`src/rtl/piso_pkg.sv`:
```
// Shared definitions for the serial shift-register link (transmitter, receiver, benches).
package piso_pkg;

  // Default word length used across the link.
  localparam int unsigned PISO_WIDTH = 6;

  // Transmitter FSM states; encodings are shared with the receiver side.
  typedef enum logic {
    ST_IDLE  = 1'b0,
    ST_SHIFT = 1'b1
  } piso_state_e;

endpackage

```
`src/rtl/piso_shreg.sv`:
```
// Loadable shift register: parallel load has priority over shift, vacated bits fill with 0.
module piso_shreg
  import piso_pkg::*;
#(
  parameter int unsigned WIDTH     = PISO_WIDTH,
  parameter bit          MSB_FIRST = 1'b1
) (
  input  logic             clk,
  input  logic             rst,
  input  logic             load,
  input  logic             shift,
  input  logic [WIDTH-1:0] d,
  output logic             sout
);

  logic [WIDTH-1:0] sr_q;
  logic [WIDTH-1:0] sr_d;

  // Next register contents: load a fresh word, or move one bit toward the serial output.
  always_comb begin
    sr_d = sr_q;
    if (load) begin
      sr_d = d;
    end else if (shift) begin
      if (MSB_FIRST) begin
        sr_d = {sr_q[WIDTH-2:0], 1'b0};
      end else begin
        sr_d = {1'b0, sr_q[WIDTH-1:1]};
      end
    end
  end

  // Register with asynchronous clear.
  always_ff @(posedge clk or posedge rst) begin
    if (rst) begin
      sr_q <= '0;
    end else begin
      sr_q <= sr_d;
    end
  end

  // The serial bit is taken straight from a flop, so the output is registered.
  assign sout = MSB_FIRST ? sr_q[WIDTH-1] : sr_q[0];

endmodule

```
`src/rtl/piso_tx.sv`:
```
// Parallel-in/serial-out transmitter: valid/ready word load, one bit per clock on dout,
// back-to-back frames when a new word is offered on the last bit of the current one.
module piso_tx
  import piso_pkg::*;
#(
  parameter int unsigned WIDTH     = PISO_WIDTH,
  parameter bit          MSB_FIRST = 1'b1
) (
  input  logic             clk,
  input  logic             rst,
  input  logic             load_valid,
  output logic             load_ready,
  input  logic [WIDTH-1:0] load_data,
  output logic             dout,
  output logic             dout_valid,
  output logic             frame_done,
  output logic             busy
);

  localparam int unsigned     CNT_W    = $clog2(WIDTH);
  localparam logic [CNT_W-1:0] LAST_CNT = CNT_W'(WIDTH - 1);

  piso_state_e      state_q;
  piso_state_e      state_d;
  logic [CNT_W-1:0] bit_cnt_q;
  logic [CNT_W-1:0] bit_cnt_d;

  logic on_last;
  logic load;
  logic shift;

  // Handshake is derived from state only, never from load_valid.
  assign on_last    = (state_q == ST_SHIFT) && (bit_cnt_q == LAST_CNT);
  assign load_ready = (state_q == ST_IDLE) || on_last;
  assign load       = load_valid && load_ready;

  // A load on the last bit replaces the shift; after the final shift of a frame the
  // register has been emptied by zero fill, which keeps dout at 0 in IDLE.
  assign shift = (state_q == ST_SHIFT) && !load;

  piso_shreg #(
    .WIDTH    (WIDTH),
    .MSB_FIRST(MSB_FIRST)
  ) u_shreg (
    .clk  (clk),
    .rst  (rst),
    .load (load),
    .shift(shift),
    .d    (load_data),
    .sout (dout)
  );

  // Next-state and bit counter: start a frame on load, count bits, chain or return to IDLE.
  always_comb begin
    state_d   = state_q;
    bit_cnt_d = bit_cnt_q;
    unique case (state_q)
      ST_IDLE: begin
        if (load) begin
          state_d   = ST_SHIFT;
          bit_cnt_d = '0;
        end
      end
      ST_SHIFT: begin
        if (on_last) begin
          bit_cnt_d = '0;
          state_d   = load ? ST_SHIFT : ST_IDLE;
        end else begin
          bit_cnt_d = bit_cnt_q + 1'b1;
        end
      end
      default: begin
        state_d   = ST_IDLE;
        bit_cnt_d = '0;
      end
    endcase
  end

  // State and counter registers; reset aborts any frame in flight.
  always_ff @(posedge clk or posedge rst) begin
    if (rst) begin
      state_q   <= ST_IDLE;
      bit_cnt_q <= '0;
    end else begin
      state_q   <= state_d;
      bit_cnt_q <= bit_cnt_d;
    end
  end

  assign dout_valid = (state_q == ST_SHIFT);
  assign busy       = (state_q == ST_SHIFT);
  assign frame_done = on_last;

endmodule
```
`config.mk`:
```
export PLATFORM = ihp-sg13g2
export DESIGN_NAME = piso_tx
export DESIGN_NICKNAME = d
export VERILOG_FILES = /design/src/rtl/piso_pkg.sv /design/src/rtl/piso_shreg.sv /design/src/rtl/piso_tx.sv
export SDC_FILE = /design/constraint.sdc
export NUM_CORES = 1
export LEC_CHECK = 0
export BUFFER_PORTS_ARGS = -buffer_cell sg13g2_buf_2
export CAP_MARGIN = 10
export CORE_AREA = 18 18 81 84
export DETAILED_ROUTE_END_ITERATION = 10
export DIE_AREA = 0 0 99 102
export PLACE_DENSITY_LB_ADDON = 0.05
export SLEW_MARGIN = 0
export SYNTH_ARGS = -nofsm -noshare
export SYNTH_HDL_FRONTEND = slang
export SYNTH_SLANG_ARGS = --single-unit
```
`constraint.sdc`:
```
create_clock -name clk -period 1.5 [get_ports clk]
set_input_delay 0.075 -clock clk [delete_from_list [all_inputs] [get_ports clk]]
set_output_delay 0.075 -clock clk [all_outputs]
set_load 0.1 [all_outputs]
```
==> results of run 1 <==
[state kept, by name (all words and copies together) (netlist names)]
name / flops
bit_cnt_q: 3
busy: 1
u_shreg.sr_q: 6
[layout make-up]
class | count | share of cell area
clock buffers | 3 | 0.02318
inverters | 13 | 0.06028
multi-input cells | 38 | 0.3740
flip-flops and latches | 10 | 0.4173
repair buffers | 17 | 0.1252
[path summary, 6_finish.rpt]
kind                                  from         endpoint  slack, ns  cells after the start
setup / recovery              bit_cnt_q[2]       frame_done       0.51                      3
hold / removal                load_data[3]  u_shreg.sr_q[3]       0.09                      3
setup reg to reg              bit_cnt_q[0]  u_shreg.sr_q[4]       0.64                      4
hold reg to reg            u_shreg.sr_q[0]  u_shreg.sr_q[1]       0.31                      2
max in group asynchronous              rst  u_shreg.sr_q[3]       1.04                      3
min in group asynchronous              rst             busy       0.25                      2
[placed cells by master, fill, tap and decap left out]
cell,synthesis,final
a21o_1,3,3
a21oi_1,3,3
a21oi_2,1,1
a221oi_1,5,5
and2_2,2,2
and3_1,1,1
buf_1,1,4
buf_2,0,16
dfrbpq_1,10,10
inv_1,13,13
mux2_2,5,5
nand2_1,3,3
nand2b_1,2,2
nand3_1,1,1
nand3b_1,1,1
nor2_1,7,7
nor2b_1,1,1
nor2b_2,1,1
o21ai_1,2,2
[worst max-delay path, stage by stage (launching register included)]
cell and delay [ns]:
dfrbpq_1 0.24, nor2b_2 0.16, and3_1 0.14, buf_2 0.21
[metal layers]
metal | up-vias | track usage | share of wire
Metal1 | 254 | - | -
Metal2 | 203 | 0.06488 | 0.48
Metal3 | 5 | 0.05240 | 0.51
Metal4 | 0 | 0 | 0.014
Metal5 | - | 0 | 0
[where the power goes]
part	internal (mW)	switching [mW]	total (mW)
combinational	0.141	0.252	0.393
sequential	0.500	0.0473	0.547
clock	0.0399	0.0560	0.0960
total	0.681	0.355	1.04
[metrics by stage]
step / cells / cell area [sq um]
finish: 81 / 1174
global route: 81 / 1174
CTS: 81 / 1174
detailed placement: 78 / 1147
global placement: 78 / 1147
floorplan: 63 / 1052
[cell families after synthesis]
logic type,synth area share
buf+inv,0.1172
mux,0.09483
flops,0.4655
compound gates,0.1621
simple gates,0.1603
==> results list, run 1 <==
- The run finished with clean final reports.
- The region available for standard cell placement spans approximately 4000 sq um.
- Length of routed wiring on Metal2: slightly above 900 um
- Summed negative setup slack over all endpoints: 0 ns
- First-pass GRT wire length: 3103 um
* Iteration count of the initial detailed-routing pass: 4
* N_taps: 0
* Worst setup EP type: primary output
* Maximum number of pins on one net before global-route repair: 8
- Hold buffers post-CTS: 0
* Footprint of the multi-input gates: 439.1 sq um
- After filler insertion, the fill cell instance count of the layout stands at 285.
- For this configuration, the core starts out at a cell density of 0.2624.
- In this run the remaining antenna-violating nets after routing total 0.
- Number of sinks on the clock net: 10
- Peak supply drop: 2865 uV
- The die covers between 10000 and 15000 sq um.
- Post-CTS clock slew at the launch and capture registers of the worst setup and hold paths: ~0.060 ns
* Worst setup path class: reg2out
* Min Clock Period, post-route: around 0.99 ns
- The number of max-fanout violations in the final report came to 0.
* Total routing usage reported by global routing: 0.02910
* I/O pin total: 14
* Post-Route Skew: between 0.0004 and 0.0005 ns
- Relative to the synthesized area, the layout overhead comes to 11.55%.
- Ratio of cells with drive above 1 in the final layout: 0.3086
- Power, Total: just over 1 mW
- Worst Tran Pin Value: between 0.2 and 0.25 ns
* Placement-stage worst setup slack: between 0.6 and 0.7 ns
- Number of inserted diodes: 0
- After the first detailed-routing iteration, the DRC count stood at 7.
* Worst min path class: in2reg
- Net Count, Synth: 72
- Number of register bits inferred by synthesis: 10
- Average cell area after synthesis: roughly 17 sq um
- By area the synthesized netlist is led by dfrbpq_1, mux2_2, a221oi_1.
- The worst setup path is launched from a register.
- Max-cap violations in this run came to 0.
- CTS H-Tree Depth: 1
- Total of warnings raised by yosys: 1
* Die Y-Extent: around 100 um
* Gate count after technology mapping: 63
* Top_reg_cell synth: dfrbpq_1
* Area share of the largest cell type after synthesis: 0.4655
* Top cell type by total area after synthesis: dfrbpq_1
- The number of gates resized after CTS was 0.
- For this block, the routed nets add up to ~1900 um of wire.
- Routed wl Metal3: around 980 um
- Final worst setup slack: around 0.51 ns
- The routed layout has ~460 vias.
- Cell row count: 17
- Data required time of the critical path: around 1.4 ns
- Final core utilization: 0.2928
- In this run, CTS created clock tree buffers numbering 3.
* Pleak: 179.7 nW
* Achievable frequency: 1011 MHz
- The tree is rooted in a buf_2.
- Post-CTS Repair Setup Buffers: 0
- In this run the power density over the cells is slightly below 900 nW/um^2.
* Arrival time of the worst setup path: 0.91 ns
* Placer's final routability congestion estimate: 0.4713
* Count of input and output buffers: 13
* Routed wire per std cell: 23.77 um
* # nets final: a little over 90
* Total of endpoints with negative setup slack in the final report: 0
- Setup repair after global routing left no endpoint under its margin.
- The final-report hold violation count was 0.
- In the finished design, the share of the clock period the worst path needs comes to 0.6597.
- Counting along the longest clock path gives a buffer depth of 2.
- The share of the Yosys chip area taken by registers is 0.4655.
- Netlist area before placement: 1052 sq um
* DP Wirelength: between 1000 and 1500 um
- For this run, design rule violations remaining after detail routing come to 0.
- The later pin in the worst-skew pair is clocked with a latency of ~0.16 ns.
- On the final layout, the worst hold slack is 0.08938 ns.
- Final max-slew violation count: 0
- Average vias per placed instance: roughly 5.7
- The number of global-route vias before repair came to ~500.
- In this run, distinct cell masters in the synthesized netlist total 19.
- Wire segments on Metal4 add up to ~27 um in the final route.
- Total gr overflow: 0
* Highest fanout seen on the critical path: 5
- Most used standard cell by instance count after synthesis: inv_1
- Die extent in x: about 99 um
* Most used standard cells in the synthesized netlist: inv_1, dfrbpq_1, nor2_1
* Register area: a little under 500 sq um
- In this run the tightest slew margin relative to its limit is 0.9139.
* CTS tree: done
* Initial antenna violation count: 0
(Power assumes the default switching activity.)
==> run 2, diff against run 1 <==
--- a/config.mk
+++ b/config.mk
@@ -5,6 +5,7 @@
 export SDC_FILE = /design/constraint.sdc
 export NUM_CORES = 1
 export LEC_CHECK = 0
+export ABC_AREA = 1
 export BUFFER_PORTS_ARGS = -buffer_cell sg13g2_buf_2
 export CAP_MARGIN = 10
 export CORE_AREA = 18 18 81 84
==> constraint.sdc (replaced) <==
create_clock -name clk -period 0.9 [get_ports clk]
set_input_delay 0.045 -clock clk [delete_from_list [all_inputs] [get_ports clk]]
set_output_delay 0.045 -clock clk [all_outputs]
set_load 0.1 [all_outputs]
==> run 2 against run 1 <==
Clock skew grew 0.0013 ns. Sequential cell count is the same. Combinational power grew 96%. Critical path type unchanged. Critical endpoint unchanged. Largest power group unchanged. Highest routed layer is now Metal3.
==> results list, run 2 <==
* Run status: complete, no violations
- For this run, the detailed router's first-pass iteration total came to 4.
- Count of different cell masters after synthesis: 16
* Source of the worst hold timing path: load_data[0]
* Data required time of the critical path: ~0.85 ns
* Fin crit share: 0.8963
- DP Wirelength: around 1400 um
- Worst-case reg-to-reg path depth: 6
* Pleak: around 180 nW
- Max-slew headroom at the worst pin: 0.9141
* N_taps: 0
* Total instance count after detailed placement: 80
- The floorplan step set the die width to slightly below 100 um.
- Arrival time of the worst setup path: around 0.76 ns
- Length of routed wiring on Metal2: 992 um
- Average cell area after synthesis: 15.01 sq um
- Total routing usage reported by global routing: 0.02733
- For this design the ratio of total power to cell area is 1564 nW/um^2.
* Total of endpoints with negative setup slack in the final report: 0
- The die is 102 um tall.
- nand2_1 is the most common cell in the netlist.
- Routed wire per std cell: ~20 um
* Die area: between 10000 and 15000 sq um
- Setup slack on the worst reg-to-reg path comes out at roughly 0.10 ns.
- Iteration-0 DRC Markers: 7
- In the final layout, the share of cells above drive strength 1 is 0.3409.
- The number of max-fanout violations in the final report was 0.
- After detailed routing, the number of vias per cell comes to roughly 4.9.
- The clock period could shrink to roughly 0.81 ns.
* Highest fanout seen on the critical path: 4
- The floorplan step defined a core boundary enclosing around 4000 sq um.
- The initial antenna violation count was 0.
- Final max-slew violation count: 0
- Aggregate routed wire length: roughly 1800 um
- After floorplanning, the core was divided into 17 placement rows.
- The number of global-route vias before repair was approximately 440.
* Worst hold path depth: 3
* Number of hold violations in the final report: 0
- Commonest cells after routing, fill and taps aside: buf_2, nand2_1, nand3_1, buf_1, dfrbpq_1
- # nets final: 98
* Top cell type by total area after synthesis: dfrbpq_1
- The mapped netlist covers between 900 and 1000 sq um.
- Growth of design area from synthesis to finish: 27.68%
- Ranked by instance count, the synthesized netlist is headed by nand2_1, dfrbpq_1, nand3_1.
* Root buf cell: buf_2
* Area share of the largest cell type after synthesis: 0.5263
- The register with the most flip-flops in the layout has 6 of them.
* Maximum number of pins on one net before global-route repair: 8
* Number of sinks on the clock net: 10
* Number of register bits inferred by synthesis: 10
- Detailed routing placed a total of 0 um of wire on Metal4.
- Achievable frequency: about 1200 MHz
* Reg-to-Reg End: u_shreg.sr_q[2]
* Post-Route Skew: around 0.0017 ns
- During I/O placement, the number of pins put on the boundary was 14.
- Routed wl Metal3: approximately 780 um
- Worst setup EP type: primary output
- Post-Layout Cell Count: 88
- Fill cells in the final layout number slightly below 300.
- The clock reaches the later pin of the worst-skew pair after approximately 0.16 ns.
* Register containing the most flip-flops in the final layout: u_shreg.sr_q
- Max-cap violations in this run came to 0.
- Post-route ant nets: 0
- The clock passes through at most 2 buffers.
- The path class of the tightest hold or removal check is in2reg.
- Hold buffers post-CTS: 0
* DRC errors left: 0
* Total of warnings raised by yosys: 1
- Portion of the post-synthesis area used by sequential elements: 0.5263
* Top_reg_cell synth: dfrbpq_1
- Biggest area contributors in the synthesized netlist: dfrbpq_1, nand2_1, nand3_1
- CTS tree: done
* Vias: ~430
* Worst Tran Pin Value: 0.2155 ns
* Hold path endpoint: u_shreg.sr_q[0]
- At the end of routability-driven placement, the weighted congestion stood at ~0.46.
* Count of input and output buffers: 13
* Worst setup path class: reg2out
- Clock-pin slew was measured on the worst setup and hold paths at ~0.060 ns.
* Gate count after technology mapping: 62
- The first global-routing pass estimated around 2800 um of wire.
- Summed over all layers, the global routing overflow is 0.
- Start of the worst register-to-register path: bit_cnt_q[1]
- Startpoint type of the worst setup path: register
* Peak supply drop: slightly above 8000 uV
- Summed over all failing endpoints, the final setup total negative slack is 0 ns.
- Most common library cell in the layout ignoring fill and taps: buf_2
- For this configuration, the core starts out at a cell density of 0.2321.
* CTS H-Tree Depth: 1
- Synthesis produced a netlist with a net count of 71.
- The repair_antennas step left the layout with diodes totalling 0.
- Num CTS Buffers: 3
run 2: kinds of logic (layout without fill, tap and decap cells):
group	Yosys count	in the layout	share of synthesized area
AOI/OAI and AO/OA	5	5	0.04873
xor gates and xnor gates	2	2	0.03119
buffers and inverters	10	36	0.07212
DFF	10	10	0.5263
and+or+nand+nor	35	35	0.3216
run 2: per-layer routing:
metal,track usage,vias up,share of wire
Metal1,-,255,-
Metal2,0.06770,172,0.56
Metal3,0.04385,0,0.44
Metal4,0,0,0
Metal5,0,-,0
run 2: final cells by class:
| cell class | count | area (sq um) | share of cell area |
|---|---|---|---|
| Inverter | 8 | 50.80 | 0.04275 |
| Sequential cell | 10 | 495.3 | 0.4168 |
| Timing Repair Buffer | 24 | 234.1 | 0.1969 |
| Multi-Input combinational cell | 42 | 373.8 | 0.3145 |
| Clock buffer | 4 | 34.47 | 0.02901 |
run 2: power by group:
part	switching (mW)	total (mW)	internal (mW)
clock network	0.0896	0.168	0.0786
registers	0.0788	0.919	0.841
logic	0.493	0.770	0.277
run 2: worst max path at each step:
stage	startpoint	to	slack, ns
after global placement	bit_cnt_q[0]	u_shreg.sr_q[1]	0.04
after floorplan	busy	u_shreg.sr_q[1]	-0.21
final	bit_cnt_q[0]	frame_done	0.09
after detailed placement	bit_cnt_q[0]	u_shreg.sr_q[5]	0.06
after global routing	bit_cnt_q[0]	u_shreg.sr_q[2]	-0.001
after CTS	bit_cnt_q[0]	u_shreg.sr_q[1]	0.03
run 2: stage by stage:
step / power (mW) / setup slack, ns / cell area, sq um / utilization / hold slack, ns
2_1_floorplan: 1.458 / -0.2109 / 932.6 / - / 0.1418
3_5_place_dp: 1.631 / 0.05943 / 1103 / 0.2751 / 0.2287
3_3_place_gp: 1.635 / 0.04048 / 1103 / 0.2751 / 0.2215
4_1_cts: 1.834 / 0.02783 / 1152 / 0.2873 / 0.05446
5_1_grt: 1.974 / -0.001124 / 1188 / 0.2964 / 0.05014
6_report: 1.858 / 0.09333 / 1188 / 0.2964 / 0.05723
run 2: critical path, cell delays in order, from the launching register on:
cell and delay [ns]:
dfrbpq_2 0.21, inv_4 0.04, nor2_2 0.05, nand2_2 0.06
inv_1 0.03, buf_2 0.21
run 2: what timing repair did:
action,CTS,global route
setup buffers,0,4
endpoints found under the setup margin,1,8
endpoints found under the hold margin,0,0
resized for setup,2,4
==> run 3, diff against run 2 <==
--- a/config.mk
+++ b/config.mk
@@ -9,6 +9,7 @@
 export BUFFER_PORTS_ARGS = -buffer_cell sg13g2_buf_2
 export CAP_MARGIN = 10
 export CORE_AREA = 18 18 81 84
+export CTS_BUF_LIST = sg13g2_buf_8 sg13g2_buf_16
 export DETAILED_ROUTE_END_ITERATION = 10
 export DIE_AREA = 0 0 99 102
 export PLACE_DENSITY_LB_ADDON = 0.05
==> run 3 against run 2 <==
Cell count down 2.3%. Cell area up 1.1%. Sequential power grew 0.5%. Die area is the same. Critical endpoint is now load_ready. Largest cell class unchanged.
==> results list, run 3 (synthesis results as in run 2) <==
* N_taps: 0
- In this run the worst path has a maximum fanout of 7.
* Unrepaired setup endpoints after global routing: no
- Count of input and output buffers: 13
* Total instance count after detailed placement: 80
* First-pass GRT wire length: 2808 um
- Die extent in x: between 90 and 100 um
- DP Wirelength: 1435 um
* Register containing the most flip-flops in the final layout: u_shreg.sr_q
- Headroom to the max-slew limit came out at 0.9141.
* Proportion of power drawn by flip-flops and latches: 0.460
- Before CTS, the worst setup slack after placement is a little under 0.06 ns.
* Iteration-0 DRC Markers: 9
- Die Y-Extent: between 100 and 150 um
- The core region is between 4000 and 5000 sq um.
- Worst setup path class: reg2out
* Placer's final routability congestion estimate: about 0.46
- Die area: around 10000 sq um
- Across the VDD grid, the largest voltage drop is slightly below 7000 uV.
- The final-report hold violation count was 0.
* Crit path cell chain: nand2_2, inv_2, nand2_2, nand2_2, buf_4
- For this run, the slowest stage of the critical path takes approximately 0.22 ns.
* Min Clock Period, post-route: between 0.7 and 0.8 ns
- After detailed routing, the number of remaining DRC violations is 0.
- Pins over their fanout limit: 0
- In this run the power density over the cells is 1673 nW/um^2.
- Across the routed clock network, the largest skew measured is approximately 0.00053 ns.
- Flip-flop count of the largest register after layout: 6
- For this design, the CTS-stage hold fixing added 0 buffers.
- Entering global routing, the biggest net connects 8 pins.
- The worst setup path is launched from a register.
- Leaving out fill and tap cells, the most frequent cells in the layout are nand2_1, buf_2, nand3_1, dfrbpq_1.
- Derived from the worst setup path, the maximum achievable clock frequency is approximately 1300 MHz.
* Average vias per placed instance: 4.895
- The pre-antenna-repair detailed-routing pass consisted of 4 iterations.
- For the final routed database, the setup TNS stands at 0 ns.
- Vias in the first global route: 437
* Part of the power in combinational logic: 0.359
- For this run, the post-layout net count is 96.
- After the flow finishes, the layout carries non-filler instances totaling 86.
- Number of max-cap violations: 0
- Fin crit share: 0.8784
* Ratio of cells with drive above 1 in the final layout: 0.3140
- Clock latency of the later-clocked register in the worst-skew pair: ~0.12 ns
- STA puts the critical path data arrival time at ~0.75 ns.
- For this configuration, the core starts out at a cell density of 0.2321.
* Post-route ant nets: 0
- The clock passes through at most 2 buffers.
* Num CTS Buffers: 3
- The path class of the tightest hold or removal check is in2reg.
- Register-to-register setup slack: around 0.11 ns
- Initial antenna violation count: 0
* Cell with the biggest individual delay on the critical path: dfrbpq_2
- CTS tree: done
- Total of endpoints with negative setup slack in the final report: 0
* Total routing usage reported by global routing: 0.02670
* Post-DP Area: around 1100 sq um
- The repair_antennas step left the layout with diodes totalling 0.
* I/O pin total: 14
- Cell row count: 17
- Routed wire per std cell: 20.29 um
- Clock-pin slew was measured on the worst setup and hold paths at about 0.030 ns.
- The analysis attributes to net switching a power of about 0.68 mW.
- Aggregate routed wire length: around 1700 um
- Count of fill cells added during filler insertion: roughly 290
* Root buf cell: buf_8
* Worst Tran Pin Value: about 0.22 ns
- Number of sinks on the clock net: 10
* Final worst setup slack: between 0.1 and 0.15 ns
- Final max-slew violation count: 0
* Cell area after layout: around 1200 sq um
* Clock power share: 0.181
- The final route contains 421 vias.
- Total gr overflow: 0
* Data required time of the critical path: between 0.8 and 0.9 ns
- STA classifies the critical path endpoint as a primary output.
* Run status: complete, no violations
- CTS built an H-tree with a depth of 1.
* Pleak: 179.6 nW
* Growth of design area from synthesis to finish: 29.04%
- Among the stages of the critical path, the cell type that occurs most often is nand2_2.
- Cell internal pwr: roughly 1.3 mW
* Switching Share: 0.3377
[run 3: changes by cell type in the layout (fill, tap and decap cells not counted)]
cell / delta
buf_2: -5
buf_8: +2
buf_1: -1
buf_4: +1
dfrbpq_1: +1
dfrbpq_2: -1
inv_1: +1
[run 3: area by class of cell]
type	instances	area, sq um	share of cell area
sequential	10	493.5	0.4109
multi-input combinational	42	373.8	0.3112
timing repair buffer	22	206.8	0.1722
clock buffer	3	70.76	0.05891
inverter	8	50.80	0.04230
clock inverter	1	5.443	0.004532
[run 3: timing repair]
item	CTS	global route
setup buffers	0	2
gates resized for setup	0	2
setup endpoints to repair	0	6
hold endpoints to repair	0	0
[run 3: worst paths after layout]
path / startpoint / to / cells past startpoint
setup / recovery: busy / load_ready / 5
max in group asynchronous: rst / u_shreg.sr_q[4] / 3
hold reg to reg: u_shreg.sr_q[0] / u_shreg.sr_q[0] / 2
setup reg to reg: busy / u_shreg.sr_q[4] / 5
min in group asynchronous: rst / busy / 2
hold / removal: load_data[0] / u_shreg.sr_q[0] / 3
[run 3: metal layers]
layer	up-vias	track usage	routed length [um]
Metal5	-	0	0
Metal4	0	0	0
Metal2	169	0.06629	974
Metal3	0	0.04274	770
Metal1	252	-	-
[run 3: power groups by stage]
stage,clock [mW],combinational (mW),sequential (mW)
global placement,0,0.709,0.926
detailed placement,0,0.702,0.929
floorplan,0,0.462,0.996
CTS,0.369,0.707,0.921
finish,0.364,0.722,0.924
global route,0.382,0.793,0.942
[run 3: worst max-delay path, delay by kind of cell (launching register included)]
family / cells / cell delay, ns
buffers and inverters: 2 / 0.21
DFF: 1 / 0.22
and+or+nand+nor: 3 / 0.19
[run 3: metrics by stage]
| stage | utilization | total power, mW | hold slack [ns] |
|---|---|---|---|
| 2_1_floorplan | - | 1.458 | 0.1418 |
| 3_3_place_gp | 0.2751 | 1.635 | 0.2215 |
| 3_5_place_dp | 0.2751 | 1.631 | 0.2287 |
| 4_1_cts | 0.2941 | 1.997 | 0.09668 |
| 5_1_grt | 0.2995 | 2.117 | 0.1040 |
| 6_report | 0.2995 | 2.009 | 0.09625 |
